### config.mk
export PLATFORM = ihp-sg13g2
export DESIGN_NAME = round_judge_flat
export DESIGN_NICKNAME = d
export VERILOG_FILES = /design/src/rtl/game_pkg.sv /design/src/rtl/round_judge_if.sv /design/src/rtl/lfsr_gen.sv /design/src/rtl/round_judge.sv /design/src/flat_wrapper.sv
export SDC_FILE = /design/constraint.sdc
export NUM_CORES = 1
export LEC_CHECK = 0
export BUFFER_PORTS_ARGS = -buffer_cell sg13g2_buf_1
export CORE_MARGIN = 20
export CORE_UTILIZATION = 40
export DETAILED_ROUTE_END_ITERATION = 10
export PLACE_DENSITY = 0.6
export SYNTH_ARGS = -nofsm -noshare
export SYNTH_HDL_FRONTEND = slang
export SYNTH_SLANG_ARGS = --single-unit
### constraint.sdc
create_clock -name clk -period 1.64 [get_ports clk]
set_input_delay 0.082 -clock clk [delete_from_list [all_inputs] [get_ports clk]]
set_output_delay 0.082 -clock clk [all_outputs]
set_load 0.02 [all_outputs]
### src/rtl/game_pkg.sv
// Shared definitions for the guessing-game stages: state encoding, LFSR taps, default widths.
package game_pkg;

    localparam int DEF_WIDTH = 8;

    // Right-shifting Galois mask for x^8+x^6+x^5+x^4+1.
    localparam logic [7:0] LFSR_TAPS = 8'hB8;

    typedef enum logic [2:0] {
        ST_IDLE   = 3'd0,
        ST_LOAD   = 3'd1,
        ST_PLAY   = 3'd2,
        ST_RESULT = 3'd3,
        ST_DONE   = 3'd4
    } state_t;

endpackage

### src/rtl/round_judge_if.sv
// Player-side controls and judged results of one round_judge instance.
interface round_judge_if #(
    parameter int WIDTH = 8
);
    logic             start;
    logic             submit;
    logic [WIDTH-1:0] guess;
    logic [WIDTH-1:0] target;
    logic             is_equal;
    logic             is_miss;
    logic             round_active;
    logic [3:0]       rounds_left;
    logic             game_over;

    modport master (
        output start, submit, guess,
        input  target, is_equal, is_miss, round_active, rounds_left, game_over
    );

    modport slave (
        input  start, submit, guess,
        output target, is_equal, is_miss, round_active, rounds_left, game_over
    );
endinterface

### src/rtl/lfsr_gen.sv
// Free-running Galois LFSR; a non-zero seed keeps it out of the all-zero lockup state.
module lfsr_gen
    import game_pkg::*;
#(
    parameter int               WIDTH = DEF_WIDTH,
    parameter logic [WIDTH-1:0] SEED  = 8'hA5,
    parameter logic [WIDTH-1:0] TAPS  = LFSR_TAPS
) (
    input  logic             clk,
    input  logic             rst,
    output logic [WIDTH-1:0] value
);

    always_ff @(posedge clk or negedge rst) begin
        if (!rst)
            value <= SEED;
        else if (value[0])
            value <= (value >> 1) ^ TAPS;
        else
            value <= value >> 1;
    end

endmodule

### src/rtl/round_judge.sv
// Round controller: draws a target, judges submits or timeouts, and issues one hit/miss pulse per round.
module round_judge
    import game_pkg::*;
#(
    parameter int               WIDTH          = DEF_WIDTH,
    parameter logic [15:0]      TIMEOUT_CYCLES = 16'd50000,
    parameter int               NUM_ROUNDS     = 15,
    parameter logic [WIDTH-1:0] LFSR_SEED      = 8'hA5
) (
    input logic          clk,
    input logic          rst,
    round_judge_if.slave bus
);

    localparam int               TW          = $clog2(TIMEOUT_CYCLES);
    localparam logic [TW-1:0]    TIMER_INIT  = TW'(TIMEOUT_CYCLES - 16'd1);
    localparam logic [3:0]       ROUNDS_INIT = 4'(NUM_ROUNDS);

    state_t           state, state_d;
    logic [WIDTH-1:0] lfsr_value;
    logic [WIDTH-1:0] target, target_d;
    logic [TW-1:0]    timer, timer_d;
    logic [3:0]       rounds_left, rounds_d;
    logic             is_equal, is_equal_d;
    logic             is_miss, is_miss_d;
    logic             round_active, game_over;

    lfsr_gen #(
        .WIDTH (WIDTH),
        .SEED  (LFSR_SEED),
        .TAPS  (WIDTH'(LFSR_TAPS))
    ) u_lfsr (
        .clk   (clk),
        .rst   (rst),
        .value (lfsr_value)
    );

    always_ff @(posedge clk or negedge rst) begin
        if (!rst) begin
            state        <= ST_IDLE;
            target       <= '0;
            timer        <= '0;
            rounds_left  <= '0;
            is_equal     <= 1'b0;
            is_miss      <= 1'b0;
            round_active <= 1'b0;
            game_over    <= 1'b0;
        end else begin
            state        <= state_d;
            target       <= target_d;
            timer        <= timer_d;
            rounds_left  <= rounds_d;
            is_equal     <= is_equal_d;
            is_miss      <= is_miss_d;
            round_active <= (state_d == ST_PLAY);
            game_over    <= (state_d == ST_DONE);
        end
    end

    always_comb begin
        state_d    = state;
        target_d   = target;
        timer_d    = timer;
        rounds_d   = rounds_left;
        is_equal_d = 1'b0;
        is_miss_d  = 1'b0;
        case (state)
            ST_IDLE, ST_DONE: begin
                if (bus.start) begin
                    state_d  = ST_LOAD;
                    rounds_d = ROUNDS_INIT;
                end
            end
            ST_LOAD: begin
                target_d = lfsr_value;
                timer_d  = TIMER_INIT;
                state_d  = ST_PLAY;
            end
            ST_PLAY: begin
                // A submit on the last timer cycle wins over the timeout.
                if (bus.submit) begin
                    state_d = ST_RESULT;
                    if (bus.guess == target)
                        is_equal_d = 1'b1;
                    else
                        is_miss_d = 1'b1;
                end else if (timer == '0) begin
                    state_d   = ST_RESULT;
                    is_miss_d = 1'b1;
                end else begin
                    timer_d = timer - TW'(1);
                end
            end
            ST_RESULT: begin
                rounds_d = rounds_left - 4'd1;
                state_d  = (rounds_left == 4'd1) ? ST_DONE : ST_LOAD;
            end
            default: state_d = ST_IDLE;
        endcase
    end

    assign bus.target       = target;
    assign bus.is_equal     = is_equal;
    assign bus.is_miss      = is_miss;
    assign bus.round_active = round_active;
    assign bus.rounds_left  = rounds_left;
    assign bus.game_over    = game_over;

endmodule

### src/flat_wrapper.sv
// flat-port wrapper written by rule: the top's interface ports become plain ports
module round_judge_flat import game_pkg::*;
#(
    parameter int               WIDTH          = DEF_WIDTH,
    parameter logic [15:0]      TIMEOUT_CYCLES = 16'd50000,
    parameter int               NUM_ROUNDS     = 15,
    parameter logic [WIDTH-1:0] LFSR_SEED      = 8'hA5
)
  (clk, rst, bus_start, bus_submit, bus_guess, bus_target, bus_is_equal, bus_is_miss, bus_round_active, bus_rounds_left, bus_game_over);
  round_judge_if #(.WIDTH(WIDTH)) bus_i ();
  input logic clk;
  input logic rst;
  input wire logic [$bits(bus_i.start)-1:0] bus_start;
  input wire logic [$bits(bus_i.submit)-1:0] bus_submit;
  input wire logic [$bits(bus_i.guess)-1:0] bus_guess;
  output wire logic [$bits(bus_i.target)-1:0] bus_target;
  output wire logic [$bits(bus_i.is_equal)-1:0] bus_is_equal;
  output wire logic [$bits(bus_i.is_miss)-1:0] bus_is_miss;
  output wire logic [$bits(bus_i.round_active)-1:0] bus_round_active;
  output wire logic [$bits(bus_i.rounds_left)-1:0] bus_rounds_left;
  output wire logic [$bits(bus_i.game_over)-1:0] bus_game_over;
  assign bus_i.start = bus_start;
  assign bus_i.submit = bus_submit;
  assign bus_i.guess = bus_guess;
  assign bus_target = bus_i.target;
  assign bus_is_equal = bus_i.is_equal;
  assign bus_is_miss = bus_i.is_miss;
  assign bus_round_active = bus_i.round_active;
  assign bus_rounds_left = bus_i.rounds_left;
  assign bus_game_over = bus_i.game_over;
  round_judge #(.WIDTH(WIDTH), .TIMEOUT_CYCLES(TIMEOUT_CYCLES), .NUM_ROUNDS(NUM_ROUNDS), .LFSR_SEED(LFSR_SEED)) u_core (.clk(clk), .rst(rst), .bus(bus_i));
endmodule
; ---- Yosys cells after proc, flatten, opt, wreduce, memory -nomap -nowiden
; Cells that the tools add are included.
[word_totals]
reg_bits = 43
word_cells = 48
output_inout_bits = 16
input_bits = 12
[classes]
n_mux = 18
bitwise_logic = 1
reduce_logical = 7
add_sub_neg = 2
eq_ne = 11
[ops]
columns = operator, n
row1 = 16-bit 2-to-1 mux, 2
row2 = 16-bit one-hot mux with 2 select lines, 1
row3 = 16-bit logical NOT, 1
row4 = 16-bit by 1-bit subtractor with 16-bit output (second input constant), 1
row5 = 3-bit 2-to-1 mux, 4
row6 = 3-bit one-hot mux with 4 select lines, 1
row7 = 3-bit by 2-bit == test with 1-bit output (second input constant), 3
row8 = 8-bit == test, 1
row9 = 8-bit 2-to-1 mux, 1
row10 = 4-bit one-hot mux with 2 select lines, 1
row11 = 1-bit 2-to-1 mux, 7
row12 = 3-bit == test (second input constant), 2
row13 = 2-bit inequality test (second input constant), 3
row14 = 4-bit by 1-bit == test with 1-bit output (second input constant), 1
row15 = 4-bit 2-to-1 mux, 1
row16 = 3-bit inverter with 4-bit output, 1
row17 = 2-bit nonzero test, 2
row18 = 4-bit by 1-bit subtractor with 4-bit output (second input constant), 1
row19 = 3-bit by 1-bit == test with 1-bit output (second input constant), 1
row20 = 3-bit logical NOT, 1
row21 = 3-bit AND reduction, 1
row22 = 2-bit AND reduction, 1
row23 = 2-bit OR reduction, 1

; ---- Logic depth before layout (Yosys ltp)
[logic_depth]
ltp_word = 5
ltp_mapped = 6
depth_no_buf = 5

; ---- Modules after synthesis
; From an unflattened synthesis, not the netlist that was laid out.
[unflattened]
cells_unflattened = 194
area_unflattened_um2 = 3612.4
[modules_own_cells]
columns = mod, cells_per_inst, instances, area_per_inst_um2
row1 = round_judge, 177, 1, 3144.3
row2 = lfsr_gen, 17, 1, 468.1

; ---- Worst setup path before layout
; OpenSTA, ideal clock, no wires.
[synth_timing]
path_type = register to register
start = register u_core.timer[0]
end = register u_core.timer[8]
n_path_buf = 1
arrival_ns = 1.030
t_required_ns = 1.518
synth_period_minus_slack_ns = 1.152
setup_ns = 0.122
stages_incl_launch_ff = 7
slack_ns = 0.488
cell_sequence = dfrbpq_1 -> nor4_2 -> and3_1 -> buf_8 -> a21oi_2 -> mux2_1 -> mux2_1
[synth_via]
elab_chain_len = 4
[synth_rtl]
columns = item, line
row1 = "start, declared", round_judge.sv:22  ; logic [TW-1:0] timer, timer_d;
row2 = "start signal, assigned", round_judge.sv:51  ; timer <= timer_d;
row3 = 16-bit by 1-bit subtractor with 16-bit output, round_judge.sv:91  ; timer_d = timer - TW'(1);
row4 = 16-bit 2-to-1 mux, round_judge.sv:87  ; end else if (timer == '0) begin
row5 = 16-bit 2-to-1 mux, round_judge.sv:81  ; if (bus.submit) begin
row6 = 16-bit one-hot mux with 2 select lines, round_judge.sv:67  ; case (state)
; Parallel ways exist; a longest one is shown, timed or not. The select of a mux whose other input is x is not followed.
; A chain may end at the register's enable or synchronous reset.

; ---- Worst setup path in the final report
[layout_timing]
start = register u_core.timer[1]
end = register u_core.timer[8]
; Same word-level chain as after synthesis.

==> load_flow_metrics.sql <==
INSERT INTO impl_metrics (metric_group, metric, value, unit) VALUES
('placed_design', 'place_congestion', '0.4585', ''),
('clock_network', 'cts_tree', 'done', ''),
('critical_path', 'worst_r2r_startpoint', 'u_core.timer[1]', ''),
('logic_synthesis', 'avgSynthCellArea', '17.74', 'um2'),
('route', 'metal2_routed_length', '3281', 'um'),
('sta', 'hold_violations', '0', ''),
('logic_synthesis', 'count_of_yosys_warnings_during_synthesis', '1', ''),
('logic_synthesis', 'yosys.area.top_type', 'dfrbpq_1', ''),
('route', 'routed_wire_length_per_instance', '23.57', 'um'),
('critical_path', 'worstPathArrival', '1.43', 'ns'),
('critical_path', 'end_kind', 'flop', ''),
('logic_synthesis', 'cell_with_the_most_instances_after_synthesis', 'dfrbpq_1', ''),
('clock_network', 'cts_max_path_buffers', '2', ''),
('floorplan', 'std_cell_rows', '24', ''),
('worst_hold_path', 'path_class_of_the_lowest_slack_min_delay_path', 'input port to flop', ''),
('power', 'p_per_area', '700.1', 'mW/mm2'),
('sta', 'layout_worst_path_cycle_share', '80.43', '%'),
('run', 'max-cap-violations', '0', ''),
('sta', 'slew_viol_final', '0', ''),
('logic_synthesis', 'synth.cell_area', '0.003654', 'mm2'),
('sta', 'fin_tns_setup', '0', 'ns'),
('layout', 'nFillCells', '523', ''),
('sta', 'number_of_max_fanout_violations_in_the_final_report', '0', ''),
('critical_path', 'r2r_slack', '0.32', 'ns'),
('logic_synthesis', 'postSynthNetCount', '218', ''),
('critical_path', 'crit_start', 'u_core.timer[1]', ''),
('layout', 'final_core_utilization', '46.95', '%'),
('worst_hold_path', 'hp-start', 'bus_start', ''),
('power', 'power.ir.vdd_worst', '4.425', 'mV'),
('layout', 'layout.nets', '264', ''),
('sta', 'achievable-frequency', '758.1', 'MHz'),
('floorplan', 'ios', '28', ''),
('logic_synthesis', 'synthTopCellsByArea', 'dfrbpq_1 (56%), o21ai_1 (4.2%), mux2_1 (3.5%), nand2_1 (3.4%), nand3_1 (3.2%)', ''),
('floorplan', 'die_extent_in_x', '135.6', 'um'),
('sta', 'tightestPinTransition', '0.2814', 'ns'),
('layout', 'drive_gt1_share', '6.250', '%'),
('clock_network', 'post_cts.repair.setup_buffers', '0', ''),
('clock_network', 'clk-insertion-delay-late', '0.22', 'ns'),
('sta', 'final-setup-viol-count', '0', ''),
('clock_network', 'root_buffer', 'buf_4', ''),
('floorplan', 'core_box_area', '0.008622', 'mm2'),
('clock_network', 'cts.repair.resized', '0', ''),
('power', 'power.total', '2.834', 'mW'),
('critical_path', 'crit_required', '1.75', 'ns'),
('critical_path', 'maximum_fanout_along_the_worst_path', '8', ''),
('status', 'run_status', 'finished clean', ''),
('route', 'via_per_inst', '5.965', ''),
('route', 'drc', '0', ''),
('sta', 'rsz0062_at_grt', 'false', ''),
('layout', 'syn_to_final_growth', '10.77', '%'),
('clock_network', 'clkSinkCount', '42', ''),
('critical_path', 'timing.setup.critical_path_class', 'flop to flop', ''),
('critical_path', 'worst_r2r_path_depth', '5', ''),
('floorplan', 'initial_core_util', '42.38', '%'),
('placed_design', 'numPortBuffers', '27', ''),
('clock_network', 'cts.htree.levels', '3', ''),
('grt', 'grt_start_max_net_pins', '9', ''),
('sta', 'timing.max_slew.rel_slack', '88.78', '%'),
('layout', 'area_taken_by_flip_flops_and_latches', '0.002058', 'mm2'),
('sta', 'final.setup_skew', '0.003704', 'ns'),
('clock_network', 'cts_hold_repair.buffers', '0', ''),
('floorplan', 'nWellTaps', '0', ''),
('placed_design', 'dp_hpwl', '4644', 'um'),
('logic_synthesis', 'fraction_of_the_yosys_area_taken_by_sequential_cells', '56.31', '%'),
('grt', 'global_route.overflow_total', '0', ''),
('route', 'routed-via-count', '1527', ''),
('placed_design', 'detailed_place.area', '0.003885', 'mm2'),
('route', 'metal3WireLength', '2699', 'um'),
('logic_synthesis', 'synth_top_cell_area_share', '56.31', '%'),
('critical_path', 'critical_path.endpoint', 'u_core.timer[8]', ''),
('layout', 'number_of_inserted_diodes', '0', '');
[kinds of logic after synthesis]
family | Yosys count | share of synthesized area [%]
buffers and inverters | 20 | 3.873
AND/OR/NAND/NOR | 92 | 23.04
multiplexers | 7 | 3.476
flip-flops | 42 | 56.31
XOR/XNOR | 11 | 4.370
AO/OA/AOI/OAI | 34 | 8.933
[layout by cell type, fill, tap and decap left out, types with 2 or more instances in the layout]
cell      instances
inv_1            21
nand4_1           4
buf_4             9
nand3_1          13
nor2b_1           7
nor2_1           16
a22oi_1           5
buf_1            39
xor2_1            3
nand2_1          17
and3_1            2
xnor2_1           8
mux2_1            7
a21oi_1          10
nor4_1            6
o21ai_1          17
or4_2             2
and2_1            4
nor3_1           11
nand2b_1          5
dfrbpq_1         42
[per-layer routing]
metal / vias up / track usage (%)
Metal1: 841 / -
Metal3: 15 / 7.567
Metal2: 671 / 12.13
Metal5: - / 0
Metal4: 0 / 0
[worst min path at each step]
stage,end,depth (start not counted)
6_report,u_core.bus.game_over,3
5_1_grt,u_core.bus.game_over,3
4_1_cts,u_core.bus.game_over,3
3_5_place_dp,u_core.u_lfsr.value[2],1
3_3_place_gp,u_core.u_lfsr.value[2],1
2_1_floorplan,u_core.bus.game_over,0
[final cells by class]
cell class	count	share of cell area, %
sequential	42	50.83
clock buffer	9	3.227
inverter	16	2.196
clock inverter	6	0.8068
multi-input combinational	144	35.95
timing repair buffer	39	6.992
[report_power, final]
| part | total, mW | switching, mW | internal (mW) |
|---|---|---|---|
| sequential | 1.71 | 0.117 | 1.60 |
| combinational | 0.672 | 0.414 | 0.258 |
| clock | 0.449 | 0.236 | 0.213 |
[flip-flops by register name, indices dropped and copies added, names as in the netlist]
register / cells
u_core.timer: 16
u_core.bus.target: 8
u_core.u_lfsr.value: 8
u_core.bus.rounds_left: 4
u_core.state: 2
u_core.bus.game_over: 1
u_core.bus.is_equal: 1
u_core.bus.is_miss: 1
u_core.bus.round_active: 1
[metrics by stage]
step | hold slack (ns) | setup WS [ns]
CTS | 0.07180 | 0.3339
global route | 0.07527 | 0.2626
finish | 0.07376 | 0.3210
global placement | 0.2351 | 0.3914
floorplan | 0.1790 | 0.4876
detailed placement | 0.2387 | 0.3487
[critical path, stage by stage, from the launching register on]
cell,delay (ns)
dfrbpq_1,0.23
nor4_2,0.24
and3_1,0.28
a21oi_2,0.18
mux2_1,0.17
mux2_1,0.11
(Power assumes the default switching activity.)
